### config.mk
export PLATFORM = asap7
export DESIGN_NAME = task_dispatch_scheduler_flat
export DESIGN_NICKNAME = d
export VERILOG_FILES = /design/src/rtl/task_dispatch_scheduler_if.sv /design/src/rtl/task_dispatch_scheduler.sv /design/src/flat_wrapper.sv
export SDC_FILE = /design/constraint.sdc
export NUM_CORES = 2
export LEC_CHECK = 0
export BUFFER_PORTS_ARGS = -buffer_cell BUFx2_ASAP7_75t_R
export CAP_MARGIN = 20
export CORE_UTILIZATION = 40
export CORNER = WC
export DETAILED_ROUTE_END_ITERATION = 10
export GPL_TIMING_DRIVEN = 0
export HOLD_SLACK_MARGIN = 10.0
export PLACE_DENSITY = 0.55
export SYNTH_ARGS = -nofsm -noshare
export SYNTH_HDL_FRONTEND = slang
export SYNTH_SLANG_ARGS = --single-unit
export TNS_END_PERCENT = 50
### constraint.sdc
# times in ps, capacitances in fF
create_clock -name clk -period 2860 [get_ports clk]
set_clock_uncertainty 5 [all_clocks]
set_input_delay 572 -clock clk [delete_from_list [all_inputs] [get_ports clk]]
set_output_delay 572 -clock clk [all_outputs]
set_load 2 [all_outputs]
### src/rtl/task_dispatch_scheduler_if.sv
// Host-side bundle of the dispatch scheduler: per-board status, task request and dispatch offer.
interface task_dispatch_scheduler_if;
  logic        status_valid_id0, status_valid_id1, status_valid_id2, status_valid_id3;
  logic [31:0] free_mem_id0, free_mem_id1, free_mem_id2, free_mem_id3;
  logic [31:0] pending_tasks_id0, pending_tasks_id1, pending_tasks_id2, pending_tasks_id3;
  logic        task_req_valid;
  logic [31:0] task_req_mem;
  logic        task_req_ready;
  logic        disp_valid;
  logic [1:0]  disp_board;
  logic [31:0] disp_mem;
  logic        disp_ack;
  logic [3:0]  board_online;
  logic        busy;

  modport master (
    output status_valid_id0, status_valid_id1, status_valid_id2, status_valid_id3,
           free_mem_id0, free_mem_id1, free_mem_id2, free_mem_id3,
           pending_tasks_id0, pending_tasks_id1, pending_tasks_id2, pending_tasks_id3,
           task_req_valid, task_req_mem, disp_ack,
    input  task_req_ready, disp_valid, disp_board, disp_mem, board_online, busy
  );

  modport slave (
    input  status_valid_id0, status_valid_id1, status_valid_id2, status_valid_id3,
           free_mem_id0, free_mem_id1, free_mem_id2, free_mem_id3,
           pending_tasks_id0, pending_tasks_id1, pending_tasks_id2, pending_tasks_id3,
           task_req_valid, task_req_mem, disp_ack,
    output task_req_ready, disp_valid, disp_board, disp_mem, board_online, busy
  );
endinterface

### src/rtl/task_dispatch_scheduler.sv
// Picks a sub-board for each host task from shadowed free-memory / pending-task status,
// adjusting the shadow on every accepted dispatch and dropping boards whose status goes stale.
module task_dispatch_scheduler #(
  parameter int STALE_LIMIT = 1024
) (
  input logic                     clk,
  input logic                     rst_n,
  task_dispatch_scheduler_if.slave bus
);
  localparam int NB = 4;
  localparam int AW = $clog2(STALE_LIMIT + 1);

  typedef enum logic [1:0] {IDLE, EVAL, OFFER} state_t;

  state_t              state;
  logic [31:0]         req_mem_q, disp_mem_q;
  logic [1:0]          disp_board_q;
  logic                rdy_q, dv_q, busy_q;

  logic [NB-1:0]       st_vld;
  logic [NB-1:0][31:0] st_free, st_pend;
  logic [NB-1:0][31:0] sh_free, sh_pend;
  logic [NB-1:0]       online;
  logic                ack_fire;

  assign st_vld  = {bus.status_valid_id3, bus.status_valid_id2, bus.status_valid_id1, bus.status_valid_id0};
  assign st_free = {bus.free_mem_id3, bus.free_mem_id2, bus.free_mem_id1, bus.free_mem_id0};
  assign st_pend = {bus.pending_tasks_id3, bus.pending_tasks_id2, bus.pending_tasks_id1, bus.pending_tasks_id0};
  assign ack_fire = dv_q & bus.disp_ack;

  for (genvar i = 0; i < NB; i++) begin : g_board
    logic [31:0]   free_q, pend_q, base_free, base_pend, nxt_free, nxt_pend;
    logic [AW-1:0] age_q;
    logic          on_q;

    // a dispatch landing with a fresh status is charged against the new values
    always_comb begin
      base_free = st_vld[i] ? st_free[i] : free_q;
      base_pend = st_vld[i] ? st_pend[i] : pend_q;
      nxt_free  = base_free;
      nxt_pend  = base_pend;
      if (ack_fire && disp_board_q == 2'(i)) begin
        nxt_free = (base_free >= disp_mem_q) ? base_free - disp_mem_q : '0;
        nxt_pend = (&base_pend) ? base_pend : base_pend + 32'd1;
      end
    end

    always_ff @(posedge clk or negedge rst_n) begin
      if (!rst_n) begin
        free_q <= '0;
        pend_q <= '0;
        age_q  <= '0;
        on_q   <= 1'b0;
      end else begin
        free_q <= nxt_free;
        pend_q <= nxt_pend;
        if (st_vld[i]) begin
          age_q <= '0;
          on_q  <= 1'b1;
        end else if (age_q != AW'(STALE_LIMIT)) begin
          age_q <= age_q + 1'b1;
          if (age_q == AW'(STALE_LIMIT - 1)) on_q <= 1'b0;
        end
      end
    end

    assign sh_free[i] = free_q;
    assign sh_pend[i] = pend_q;
    assign online[i]  = on_q;
  end

  // fewest pending, then most free memory; strict compares keep the lowest index on full ties
  logic        found;
  logic [1:0]  sel;
  logic [31:0] best_pend, best_free;
  always_comb begin
    found     = 1'b0;
    sel       = '0;
    best_pend = '1;
    best_free = '0;
    for (int i = 0; i < NB; i++) begin
      if (online[i] && sh_free[i] >= req_mem_q) begin
        if (!found || sh_pend[i] < best_pend ||
            (sh_pend[i] == best_pend && sh_free[i] > best_free)) begin
          found     = 1'b1;
          sel       = 2'(i);
          best_pend = sh_pend[i];
          best_free = sh_free[i];
        end
      end
    end
  end

  always_ff @(posedge clk or negedge rst_n) begin
    if (!rst_n) begin
      state        <= IDLE;
      req_mem_q    <= '0;
      disp_board_q <= '0;
      disp_mem_q   <= '0;
      rdy_q        <= 1'b1;
      dv_q         <= 1'b0;
      busy_q       <= 1'b0;
    end else begin
      case (state)
        IDLE: if (bus.task_req_valid) begin
          req_mem_q <= bus.task_req_mem;
          state     <= EVAL;
          rdy_q     <= 1'b0;
          busy_q    <= 1'b1;
        end
        EVAL: if (found) begin
          disp_board_q <= sel;
          disp_mem_q   <= req_mem_q;
          state        <= OFFER;
          dv_q         <= 1'b1;
        end
        OFFER: if (bus.disp_ack) begin
          state  <= IDLE;
          dv_q   <= 1'b0;
          rdy_q  <= 1'b1;
          busy_q <= 1'b0;
        end
        default: begin
          state  <= IDLE;
          dv_q   <= 1'b0;
          rdy_q  <= 1'b1;
          busy_q <= 1'b0;
        end
      endcase
    end
  end

  assign bus.task_req_ready = rdy_q;
  assign bus.disp_valid     = dv_q;
  assign bus.busy           = busy_q;
  assign bus.disp_board     = disp_board_q;
  assign bus.disp_mem       = disp_mem_q;
  assign bus.board_online   = online;
endmodule
### src/flat_wrapper.sv
// flat-port wrapper written by rule: the top's interface ports become plain ports
module task_dispatch_scheduler_flat 
#(
  parameter int STALE_LIMIT = 1024
)
  (clk, rst_n, bus_status_valid_id0, bus_status_valid_id1, bus_status_valid_id2, bus_status_valid_id3, bus_free_mem_id0, bus_free_mem_id1, bus_free_mem_id2, bus_free_mem_id3, bus_pending_tasks_id0, bus_pending_tasks_id1, bus_pending_tasks_id2, bus_pending_tasks_id3, bus_task_req_valid, bus_task_req_mem, bus_disp_ack, bus_task_req_ready, bus_disp_valid, bus_disp_board, bus_disp_mem, bus_board_online, bus_busy);
  task_dispatch_scheduler_if bus_i ();
  input logic clk;
  input logic rst_n;
  input wire logic [$bits(bus_i.status_valid_id0)-1:0] bus_status_valid_id0;
  input wire logic [$bits(bus_i.status_valid_id1)-1:0] bus_status_valid_id1;
  input wire logic [$bits(bus_i.status_valid_id2)-1:0] bus_status_valid_id2;
  input wire logic [$bits(bus_i.status_valid_id3)-1:0] bus_status_valid_id3;
  input wire logic [$bits(bus_i.free_mem_id0)-1:0] bus_free_mem_id0;
  input wire logic [$bits(bus_i.free_mem_id1)-1:0] bus_free_mem_id1;
  input wire logic [$bits(bus_i.free_mem_id2)-1:0] bus_free_mem_id2;
  input wire logic [$bits(bus_i.free_mem_id3)-1:0] bus_free_mem_id3;
  input wire logic [$bits(bus_i.pending_tasks_id0)-1:0] bus_pending_tasks_id0;
  input wire logic [$bits(bus_i.pending_tasks_id1)-1:0] bus_pending_tasks_id1;
  input wire logic [$bits(bus_i.pending_tasks_id2)-1:0] bus_pending_tasks_id2;
  input wire logic [$bits(bus_i.pending_tasks_id3)-1:0] bus_pending_tasks_id3;
  input wire logic [$bits(bus_i.task_req_valid)-1:0] bus_task_req_valid;
  input wire logic [$bits(bus_i.task_req_mem)-1:0] bus_task_req_mem;
  input wire logic [$bits(bus_i.disp_ack)-1:0] bus_disp_ack;
  output wire logic [$bits(bus_i.task_req_ready)-1:0] bus_task_req_ready;
  output wire logic [$bits(bus_i.disp_valid)-1:0] bus_disp_valid;
  output wire logic [$bits(bus_i.disp_board)-1:0] bus_disp_board;
  output wire logic [$bits(bus_i.disp_mem)-1:0] bus_disp_mem;
  output wire logic [$bits(bus_i.board_online)-1:0] bus_board_online;
  output wire logic [$bits(bus_i.busy)-1:0] bus_busy;
  assign bus_i.status_valid_id0 = bus_status_valid_id0;
  assign bus_i.status_valid_id1 = bus_status_valid_id1;
  assign bus_i.status_valid_id2 = bus_status_valid_id2;
  assign bus_i.status_valid_id3 = bus_status_valid_id3;
  assign bus_i.free_mem_id0 = bus_free_mem_id0;
  assign bus_i.free_mem_id1 = bus_free_mem_id1;
  assign bus_i.free_mem_id2 = bus_free_mem_id2;
  assign bus_i.free_mem_id3 = bus_free_mem_id3;
  assign bus_i.pending_tasks_id0 = bus_pending_tasks_id0;
  assign bus_i.pending_tasks_id1 = bus_pending_tasks_id1;
  assign bus_i.pending_tasks_id2 = bus_pending_tasks_id2;
  assign bus_i.pending_tasks_id3 = bus_pending_tasks_id3;
  assign bus_i.task_req_valid = bus_task_req_valid;
  assign bus_i.task_req_mem = bus_task_req_mem;
  assign bus_i.disp_ack = bus_disp_ack;
  assign bus_task_req_ready = bus_i.task_req_ready;
  assign bus_disp_valid = bus_i.disp_valid;
  assign bus_disp_board = bus_i.disp_board;
  assign bus_disp_mem = bus_i.disp_mem;
  assign bus_board_online = bus_i.board_online;
  assign bus_busy = bus_i.busy;
  task_dispatch_scheduler #(.STALE_LIMIT(STALE_LIMIT)) u_core (.clk(clk), .rst_n(rst_n), .bus(bus_i));
endmodule
### asap7_excerpts/config.mk
# Some lines of asap7/config.mk
# A value set with ?= is a default, which the design's own settings replace.
export DONT_USE_CELLS          = *x1p*_ASAP7* *xp*_ASAP7*
export DONT_USE_CELLS          += SDF* ICG*
export MIN_ROUTING_LAYER       ?= M2
export MIN_CLK_ROUTING_LAYER   ?= M4
export MAX_ROUTING_LAYER       ?= M7
### asap7_excerpts/tech.lef
# Some lines of asap7/lef/asap7_tech_1x_201209.lef
LAYER M2
  TYPE ROUTING ;
  DIRECTION HORIZONTAL ;
  WIDTH 0.018 ;
  PITCH 0.045 0.036 ;
END M2
LAYER M3
  TYPE ROUTING ;
  DIRECTION VERTICAL ;
  PITCH 0.036 ;
  WIDTH 0.018 ;
END M3
LAYER M4
  TYPE ROUTING ;
  DIRECTION HORIZONTAL ;
  PITCH 0.048 ;
  WIDTH 0.024 ;
END M4
LAYER M5
  TYPE ROUTING ;
  DIRECTION VERTICAL ;
  PITCH 0.048 ;
  WIDTH 0.024 ;
END M5
LAYER M6
  TYPE ROUTING ;
  DIRECTION HORIZONTAL ;
  PITCH 0.064 ;
  WIDTH 0.032 ;
END M6
LAYER M7
  TYPE ROUTING ;
  DIRECTION VERTICAL ;
  PITCH 0.064 ;
  WIDTH 0.032 ;
  TYPE ROUTING ;
  DIRECTION VERTICAL ;
END M7
# Some lines of asap7/lef/asap7sc7p5t_28_R_1x_220121a.lef
SITE asap7sc7p5t
  CLASS CORE ;
  SIZE 0.054 BY 0.270 ;
END asap7sc7p5t
### asap7_excerpts/setRC.tcl
# Some lines of asap7/setRC.tcl
# Resistance in kohm and capacitance in fF, per um of wire. Final timing uses extracted values instead.
set_layer_rc -layer M2 -resistance 4.62311E-02 -capacitance 1.84542E-01
set_layer_rc -layer M3 -resistance 3.63251E-02 -capacitance 1.53955E-01
set_layer_rc -layer M4 -resistance 2.03083E-02 -capacitance 1.89434E-01
set_layer_rc -layer M5 -resistance 1.93005E-02 -capacitance 1.71593E-01
set_layer_rc -layer M6 -resistance 1.18619E-02 -capacitance 1.76146E-01
set_layer_rc -layer M7 -resistance 1.25311E-02 -capacitance 1.47030E-01
set_wire_rc -signal -resistance 3.23151E-02 -capacitance 1.73323E-01
set_wire_rc -clock -resistance 5.13971E-02 -capacitance 1.44549E-01
### asap7_excerpts/cells.lib
/* Excerpt of the cell library that the flow read, with its values unchanged. Cells: for some kinds
   of gate, the type with the most total area after synthesis. It also covers part of the worst
   setup path after synthesis. Delay tables are given for some arcs of that path. The other tables
   are samples, cut to their first index points. All files have the units and conditions of the
   first. Everything else is left out. */
/* asap7/lib/NLDM/asap7sc7p5t_AO_RVT_SS_nldm_211120.lib.gz */
library (asap7sc7p5t_AO_RVT_SS_nldm_211120) {
  delay_model : table_lookup;
  capacitive_load_unit (1,ff);
  leakage_power_unit : "1pW";
  time_unit : "1ps";
  voltage_unit : "1V";
  nom_temperature : 100;
  nom_voltage : 0.63;
  operating_conditions (PVT_0P63V_100C) {
    process : 1;
    temperature : 100;
    voltage : 0.63;
  }
  lu_table_template (delay_template_7x7_x1) {
    variable_1 : input_net_transition;
    variable_2 : total_output_net_capacitance;
  }
  cell (AO21x1_ASAP7_75t_R) {
    area : 0.08748;
    leakage_power () {
      value : 1595.57;
    }
    pin (Y) {
      direction : output;
      function : "(A1 * A2) + (B)";
      timing () {
        related_pin : "A2";
        timing_sense : positive_unate;
        timing_type : combinational;
        cell_fall (delay_template_7x7_x1) {
          index_1 ("5, 10, 20, 40, 80, 160, 320");
          index_2 ("0.72, 1.44, 2.88, 5.76, 11.52, 23.04, 46.08");
          values ( \
            "28.6796, 33.2512, 41.1163, 55.5401, 83.5719, 139.281, 250.574", \
            "29.8134, 34.3991, 42.2846, 56.7174, 84.7505, 140.468, 251.76", \
            "32.7014, 37.2763, 45.1823, 59.6192, 87.6683, 143.397, 254.684", \
            "38.4522, 42.9665, 50.8931, 65.2625, 93.3159, 149.058, 260.358", \
            "46.2973, 51.1757, 59.4184, 74.1947, 102.324, 158.032, 269.329", \
            "57.0604, 62.2124, 70.5925, 85.4702, 114.114, 170.025, 281.293", \
            "71.4606, 76.9944, 85.8811, 101.054, 129.435, 185.429, 296.743" \
          );
        }
      }
    }
    pin (A1) {
      direction : input;
      capacitance : 0.514506;
    }
    pin (A2) {
      direction : input;
      capacitance : 0.528252;
    }
    pin (B) {
      direction : input;
      capacitance : 0.529141;
    }
  }
}
/* asap7/lib/NLDM/asap7sc7p5t_OA_RVT_SS_nldm_211120.lib.gz */
library (asap7sc7p5t_OA_RVT_SS_nldm_211120) {
  lu_table_template (delay_template_7x7_x1) {
    variable_1 : input_net_transition;
    variable_2 : total_output_net_capacitance;
  }
  cell (OAI21x1_ASAP7_75t_R) {
    area : 0.11664;
    pin (Y) {
      direction : output;
      function : "(!A1 * !A2) + (!B)";
      timing () {
        related_pin : "A2";
        timing_sense : negative_unate;
        timing_type : combinational;
        cell_fall (delay_template_7x7_x1) {
          index_1 ("5, 10, 20, 40, 80, 160, 320");
          index_2 ("0.72, 1.44, 2.88, 5.76, 11.52, 23.04, 46.08");
          values ( \
            "10.9472, 14.1369, 20.4552, 33.0275, 58.1278, 108.28, 208.552", \
            "12.3579, 15.5577, 21.8697, 34.47, 59.5622, 109.704, 209.95", \
            "14.9205, 18.25, 24.5321, 37.1609, 62.2959, 112.46, 212.663", \
            "18.8855, 22.7291, 29.7873, 42.5537, 67.5374, 117.713, 217.985", \
            "24.6344, 29.6402, 38.1555, 52.697, 78.3975, 128.618, 228.891", \
            "32.2809, 39.1273, 50.472, 68.7485, 98.4103, 150.549, 250.888", \
            "42.4295, 51.7722, 67.3985, 91.4847, 128.525, 189.659, 293.727" \
          );
        }
      }
    }
    pin (A1) {
      direction : input;
      capacitance : 1.02824;
    }
    pin (A2) {
      direction : input;
      capacitance : 0.874367;
    }
    pin (B) {
      direction : input;
      capacitance : 1.16756;
    }
  }
}
/* asap7/lib/NLDM/asap7sc7p5t_SEQ_RVT_SS_nldm_220123.lib */
library (asap7sc7p5t_SEQ_RVT_SS_nldm_220123) {
  power_lut_template (passive_power_template_7x1) {
    variable_1 : input_transition_time;
  }
  cell (DFFASRHQNx1_ASAP7_75t_R) {
    area : 0.37908;
    leakage_power () {
      value : 4004.39;
    }
    pin (QN) {
      direction : output;
      function : "IQN";
    }
    pin (CLK) {
      direction : input;
      capacitance : 0.433982;
      internal_power () {
        when : "(!D * !RESETN * !SETN * !QN)";
        rise_power (passive_power_template_7x1) {
          index_1 ("5, 10");
          values ( \
            "0.212268, 0.210696" \
          );
        }
      }
    }
    pin (D) {
      direction : input;
      capacitance : 0.527811;
    }
    pin (RESETN) {
      direction : input;
      capacitance : 0.704025;
    }
    pin (SETN) {
      direction : input;
      capacitance : 1.02641;
    }
    ff (IQN,IQNN) {
      clear : "!SETN";
      clocked_on : "CLK";
      next_state : "!D";
      preset : "!RESETN";
    }
  }
}
/* asap7/lib/NLDM/asap7sc7p5t_SIMPLE_RVT_SS_nldm_211120.lib.gz */
library (asap7sc7p5t_SIMPLE_RVT_SS_nldm_211120) {
  power_lut_template (power_template_7x7_x1) {
    variable_1 : input_transition_time;
    variable_2 : total_output_net_capacitance;
  }
  cell (NAND2x1_ASAP7_75t_R) {
    area : 0.08748;
    leakage_power () {
      value : 1019.9;
    }
    pin (Y) {
      direction : output;
      function : "(!A) + (!B)";
    }
    pin (A) {
      direction : input;
      capacitance : 0.924899;
    }
    pin (B) {
      direction : input;
      capacitance : 0.924444;
    }
  }
  cell (XNOR2x2_ASAP7_75t_R) {
    area : 0.16038;
    leakage_power () {
      value : 3279.96;
    }
    pin (Y) {
      direction : output;
      function : "(A * B) + (!A * !B)";
      internal_power () {
        related_pin : "B";
        when : "!A";
        rise_power (power_template_7x7_x1) {
          index_1 ("5, 10, 20");
          index_2 ("1.44, 2.88, 5.76");
          values ( \
            "0.379542, 0.384957, 0.390199", \
            "0.376069, 0.38137, 0.386632", \
            "0.372643, 0.377975, 0.383263" \
          );
        }
      }
    }
    pin (A) {
      direction : input;
      capacitance : 0.902191;
    }
    pin (B) {
      direction : input;
      capacitance : 0.858791;
    }
  }
}
# Word level (Yosys, flattened, before mapping)

Cells that the tools add are included.

Bitwise operators: 3
Magnitude comparators: 14
Equality and inequality tests: 19
Mux-type cells: 79
Reductions and logical operators: 43
Add/sub/neg operators: 12

Operators by type and width:

| operator              | number |
|---|---|
| $mux 32               | 34 |
| $ge 32x32->1          | 8 |
| $add 32x1->32 const B | 4 |
| $reduce_and 32->1     | 4 |
| $sub 32x32->32        | 4 |
| $eq 32x32->1          | 3 |
| $gt 32x32->1          | 3 |
| $lt 32x32->1          | 3 |
| $mux 11               | 8 |
| $add 11x1->11 const B | 4 |
| $eq 11x10->1 const B  | 4 |
| $ne 11x11->1 const B  | 4 |
| $mux 1                | 25 |
| $mux 2                | 8 |
| $reduce_bool 2->1     | 8 |
| $reduce_and 2->1      | 6 |
| $logic_and 1x1->1     | 11 |
| $pmux 1 s3            | 3 |
| $reduce_and 3->1      | 3 |
| $eq 2x2->1 const B    | 3 |
| $logic_or 1x1->1      | 6 |
| $pmux 2 s3            | 1 |
| $eq 2x1->1 const B    | 2 |
| $logic_not 2->1       | 2 |
| 5 further kinds       | 9 |

Output and inout port bits: 41
Register bits after elaboration: 375
Input bits: 296

# Depth between registers and ports, before layout

Word-level depth: 20
Depth in mapped cells: 42
Depth with buffers taken out: 31

# Worst setup path after synthesis

OpenSTA, ideal clock, no wires.

Path kind: input-to-reg
From: input port bus_status_valid_id1
To: register u_core.g_board[1].free_q[30]
Data required time: 2843.0 ps
Arrival time: 2557.8 ps
Stages on the path: 40
Slack: 285.2 ps
Library setup time: 12.0 ps
Path through: INVx1 -> BUFx2 -> BUFx2 -> BUFx2 -> BUFx2 -> BUFx2 -> BUFx2 -> BUFx2 -> BUFx2 -> BUFx2 -> BUFx2 -> NAND2x1 -> OAI21x1 -> FAx1 -> AO21x1 -> AO22x1 -> AO22x1 -> AO22x1 -> [4 not listed] -> OR2x2 -> AO221x1 -> OA211x2 -> OA21x2 -> OR4x1 -> OA211x2 -> OA211x2 -> OR3x1 -> AO32x1 -> MAJx2 -> MAJx2 -> MAJx2 -> MAJx2 -> AND2x2 -> INVx1 -> BUFx2 -> OAI21x1 -> AO21x1

Word-level cells in the longest chain between the ends: 4

Ends and longest elaborated chain:

| element                                        | RTL line                      | source |
|---|---|---|
| from (decl)                                    | flat_wrapper.sv:11            | `input wire logic [$bits(bus_i.status_valid_id1)-1:0] bus_status_valid_id1;` |
| $mux 32 (*)                                    | task_dispatch_scheduler.sv:38 | `base_free = st_vld[i] ? st_free[i] : free_q;` |
| $sub 32x32->32 or $ge 32x32->1 (tied branches) | task_dispatch_scheduler.sv:43 | `nxt_free = (base_free >= disp_mem_q) ? base_free - disp_mem_q : '0;` |
| $mux 32                                        | task_dispatch_scheduler.sv:43 |  |
| $mux 32 (*)                                    | task_dispatch_scheduler.sv:42 | `if (ack_fire && disp_board_q == 2'(i)) begin` |
| named net u_core.g_board[1].nxt_free[30]       | task_dispatch_scheduler.sv:32 | `logic [31:0] free_q, pend_q, base_free, base_pend, nxt_free, nxt_pend;` |
| to (signal assigned)                           | task_dispatch_scheduler.sv:55 | `free_q <= nxt_free;` |
| to (decl)                                      | task_dispatch_scheduler.sv:32 |  |

Mark *: on every way through the listed nets, which the timed path passes. The rest lies on a longest branch.
A chain may end at the register's enable or synchronous reset.

# Worst setup path in the final report

From: input port bus_status_valid_id3
To: register u_core.g_board[3].free_q[17]

Word-level cells in the longest chain between the ends: 4

Ends and longest elaborated chain:

| element                                        | RTL line                      | source |
|---|---|---|
| from (decl)                                    | flat_wrapper.sv:13            | `input wire logic [$bits(bus_i.status_valid_id3)-1:0] bus_status_valid_id3;` |
| $mux 32 (*)                                    | task_dispatch_scheduler.sv:38 |  |
| $sub 32x32->32 or $ge 32x32->1 (tied branches) | task_dispatch_scheduler.sv:43 |  |
| $mux 32                                        | task_dispatch_scheduler.sv:43 |  |
| $mux 32 (*)                                    | task_dispatch_scheduler.sv:42 |  |
| named net u_core.g_board[3].nxt_free[17]       | task_dispatch_scheduler.sv:32 |  |
| to (signal assigned)                           | task_dispatch_scheduler.sv:55 |  |
| to (decl)                                      | task_dispatch_scheduler.sv:32 |  |

Marks and branches as above.

# Use of the excerpt's cells after synthesis

Cells by type:

| library cell                  | number | total area (um^2) |
|---|---|---|
| DFFASRHQNx1                   | 375    | 142.155 |
| XNOR2x2                       | 342    | 54.850 |
| NAND2x1                       | 471    | 41.203 |
| AO21x1                        | 387    | 33.855 |
| OAI21x1                       | 206    | 24.028 |
| types not in the excerpt (45) | 3258   | 322.408 |
| total                         | 5039   | 618.498 |

# Cell delays on the worst setup path before layout

OpenSTA, ideal clock, no wires.

Path kind: input-to-reg
Input arrival: 572.0 ps

Arc by arc:

| library cell    | arc   | edge in and out | slew at the input (ps) | fanout | load (fF) | cell delay (ps) |
|---|---|---|---|---|---|---|
| INVx1           | A->Y  | fall->rise      | 0.0                    | 8      | 5.69      | 40.1 |
| BUFx2           | A->Y  | rise->rise      | 84.0                   | 10     | 7.16      | 67.4 |
| BUFx2           | A->Y  | rise->rise      | 57.3                   | 10     | 6.75      | 59.4 |
| BUFx2           | A->Y  | rise->rise      | 53.8                   | 10     | 6.75      | 58.5 |
| BUFx2           | A->Y  | rise->rise      | 53.7                   | 10     | 7.16      | 59.8 |
| BUFx2           | A->Y  | rise->rise      | 56.6                   | 10     | 7.16      | 60.6 |
| BUFx2           | A->Y  | rise->rise      | 56.7                   | 10     | 6.76      | 59.3 |
| BUFx2           | A->Y  | rise->rise      | 53.9                   | 10     | 6.65      | 58.2 |
| BUFx2           | A->Y  | rise->rise      | 53.1                   | 10     | 6.75      | 58.3 |
| BUFx2           | A->Y  | rise->rise      | 53.7                   | 10     | 6.27      | 56.9 |
| BUFx2           | A->Y  | rise->rise      | 50.4                   | 10     | 7.38      | 59.6 |
| NAND2x1         | A->Y  | rise->fall      | 58.1                   | 1      | 1.17      | 23.5 |
| [16 not listed] | -     | -               | -                      | -      | -         | - |
| OA211x2         | C->Y  | fall->fall      | 23.0                   | 3      | 2.08      | 64.1 |
| OR3x1           | B->Y  | fall->fall      | 27.8                   | 2      | 0.82      | 48.1 |
| AO32x1          | A2->Y | fall->fall      | 20.8                   | 2      | 1.82      | 53.5 |
| MAJx2           | B->Y  | fall->fall      | 29.2                   | 1      | 0.88      | 48.1 |
| MAJx2           | C->Y  | fall->fall      | 16.4                   | 2      | 1.65      | 45.3 |
| MAJx2           | C->Y  | fall->fall      | 20.3                   | 1      | 0.88      | 43.5 |
| MAJx2           | C->Y  | fall->fall      | 16.4                   | 3      | 1.53      | 44.8 |
| AND2x2          | B->Y  | fall->fall      | 20.0                   | 5      | 2.60      | 37.5 |
| INVx1           | A->Y  | fall->rise      | 21.2                   | 6      | 5.26      | 45.0 |
| BUFx2           | A->Y  | rise->rise      | 78.2                   | 10     | 10.00     | 75.5 |
| OAI21x1         | A2->Y | rise->fall      | 76.7                   | 1      | 0.53      | 22.9 |
| AO21x1          | A2->Y | fall->fall      | 23.7                   | 1      | 0.52      | 32.5 |

Arrival time: 2557.8 ps
Data required time: 2843.0 ps
Slack: 285.2 ps

==> reports/qor.txt <==
Crit-path slowest cell: BUFx2
WL per Instance: 3.760 um
Layout Nets: 6088
die area: 1708 um^2
gpl congestion: 0.6753
CP top delay family: buffers and inverters
power per standard cell area: 2162 nW/um^2
Yosys top cell area share: 22.98%
min Tclk post-route: 2831 ps
first drt pass iteration count: 5
GR Overflow Total: 0
critical path required time: 2968 ps
synth-to-layout area growth: 10.66%
Worst Setup SP: bus_status_valid_id3
TritonCTS clock tree: built
Crit path largest cell delay: 96 ps
post-synthesis sequential area ratio: 22.98%
endpoint type of the worst setup path: register
die width: 41.32 um
Worst-path clk slew: 22 ps
largest net degree at the start of global routing: 64
Crit path arrival time: 2939 ps
Mapped Avg Cell Area: 0.1227 um^2
Antenna Cells: 0
max_slew headroom: 18.58%
antenna viol nets, final: 0
hold path start: u_core.g_board[2].age_q[8]$_DFFE_PN0P_
Layout Utilization: 44.53%
Mapped Cells: 5039
WS Path Type: in -> reg
dpl cells: 6117
cts bufs inserted: 27
Synth Register Bits: 375
Final setup viols: 0
Die Ht: 41.32 um
drt initial violations: 1421
top cells by area, synth: DFFASRHQNx1 23%, XNOR2x2 8.9%, NAND2x1 6.7%
Top FF cell, synth: DFFASRHQNx1
first-pass GRT wire length: 31.35 mm
CTS Hold Buffers Added: 0
Hold Vio Cnt, Final: 0
CTS H-tree depth: 1
FILL cells: 8636
number of global-route vias before repair: 46.60k
Tightest Pin Transition: 260.5 ps
Syn Std Cell Area: 618.5 um^2
Initial Utilization: 40.24%
most frequent cell after synthesis: NAND2x1
Hold Path Class: reg -> reg
outcome: completed
Worst path most repeated cell: BUFx2
Synth top cells by count: 471 x NAND2x1, 424 x INVx1, 387 x AO21x1
setup_tns: 0 ps
vias per cell: 8.866
Max Cap Violations: 0
post-route cell area: 684.4 um^2
Core Area: 1537 um^2
Row Count: 145
CTS root buf: BUFx8
R2R Path Start: u_core.req_mem_q[17]$_DFFE_PN0P_
# DRC: 0
CTS Sinks: 375
final WL: 23.18 mm
ys async rst share: 100.0%
Yosys warnings: 1
Post-Place Cell Area: 672.6 um^2
FMAX: 353.3 MHz
post-route clock period utilization: 98.98%
IO buf count: 335
buffer depth of the longest clock path: 3
Leak: 6686 nW
Max Transition Viols Final: 0
Max VDD drop: 0.001204 V
post-synth cell types: 50
CP bufs+invs: 13
share of layout cells above drive strength 1: 41.12%
critical path peak fanout: 10
post-synth top area cell: DFFASRHQNx1
final std cells w/o fill: 6166
detailed-route via count: 54.67k
Top Ports: 337
All-Layer GR Usage: 15.54%
later-pin clock latency in the skew report: 161 ps
Detailed Place HPWL: 18.66 mm
crit start category: input pin
RSZ-0062 raised after global routing: no
-- layout by cell type (no fill, tap or decap), types with 206 or more instances in the layout --
master,Yosys,final
INVx1,424,422
OA21x2,326,326
NAND2x1,471,470
AND2x2,313,313
TIEHIx1,1,375
BUFx2,344,673
AND3x1,284,284
DFFASRHQNx1,375,375
OAI21x1,206,206
AO21x1,387,387
XNOR2x2,342,342
-- flip-flops by register name, summed over array words and instances (netlist names), 2 cells and up --
| name | cells |
|---|---|
| u_core.g_board.free_q | 128 |
| u_core.g_board.pend_q | 128 |
| u_core.g_board.age_q | 44 |
| u_core.bus.disp_mem | 32 |
| u_core.req_mem_q | 32 |
| u_core.g_board.on_q | 4 |
| u_core.bus.disp_board | 2 |
| u_core.state | 2 |
-- repair_timing --
item                       CTS  global route
resized for setup            5             8
pin swaps                    1             2
gates cloned                 0             0
setup buffers                2             3
setup endpoints to repair   76            96
-- tightest hold or removal path: stages, from the launching register on --
cell and delay (ps):
DFFASRHQNx1 90, NAND2x1 17, AND3x1 23
-- power breakdown --
part | internal (mW) | leakage (nW) | total, mW | switching [mW]
clock | 0.0601 | 230 | 0.111 | 0.0508
combinational | 0.545 | 5530 | 1.18 | 0.625
sequential | 0.149 | 928 | 0.193 | 0.0431
total | 0.754 | 6690 | 1.48 | 0.719
-- through the flow --
step | hold WS (ps) | total power [mW] | worst slack, ps
2_1_floorplan | 89.73 | 1.128 | 285.2
3_5_place_dp | 102.6 | 1.342 | -266.4
4_1_cts | 103.2 | 1.456 | 2.500
3_3_place_gp | 101.7 | 1.340 | -268.7
6_report | 102.3 | 1.480 | 29.27
5_1_grt | 106.9 | 1.513 | 5.267
-- cell families after synthesis --
kind of cell / count (synthesis) / synth area share [%]
AO/OA/AOI/OAI: 1640 / 31.06
other: 1 / 0.007072
adder cells (fa/ha/maj): 183 / 3.977
flip-flops: 375 / 22.98
buffers and inverters: 792 / 7.459
AND/OR/NAND/NOR: 1655 / 24.31
XOR/XNOR: 393 / 10.20
-- routing by layer --
layer	track usage (%)	part of all wire [%]	up-vias	wire length, um
M5	4.053	4.1	8	952
M1	-	-	18881	-
M4	3.768	11	524	2462
M6	0	0.035	0	8
M2	34.70	36	31264	8281
M7	0	0	-	0
M3	32.89	50	3989	11480
-- final timing paths --
path                                                           to  slack (ps)  cells after the start
setup reg to reg             u_core.bus.disp_board[0]$_DFFE_PN0P_         663                     33
hold reg to reg            u_core.g_board[2].age_q[8]$_DFFE_PN0P_         102                      2
hold / removal             u_core.g_board[2].age_q[8]$_DFFE_PN0P_         102                      2
min in group asynchronous  u_core.g_board[0].free_q[21]$_DFF_PN0_         418                      1
setup / recovery           u_core.g_board[3].free_q[17]$_DFF_PN0_          29                     40
max in group asynchronous   u_core.g_board[3].pend_q[0]$_DFF_PN0_        2070                      5
-- final cells by class --
cell class / instances / area, um^2 / share of cell area [%]
clock buffers: 41 / 10.31 / 1.506
inverters: 424 / 18.57 / 2.714
flip-flops and latches: 375 / 142.2 / 20.77
clock inverters: 7 / 1.079 / 0.1576
plain buffers: 364 / 27.44 / 4.009
repair buffers: 346 / 27.66 / 4.041
multi-input cells: 3871 / 430.2 / 62.86
tie cells: 375 / 16.40 / 2.397
well taps: 363 / 10.59 / 1.547
Power figures use the tool's default switching activity.
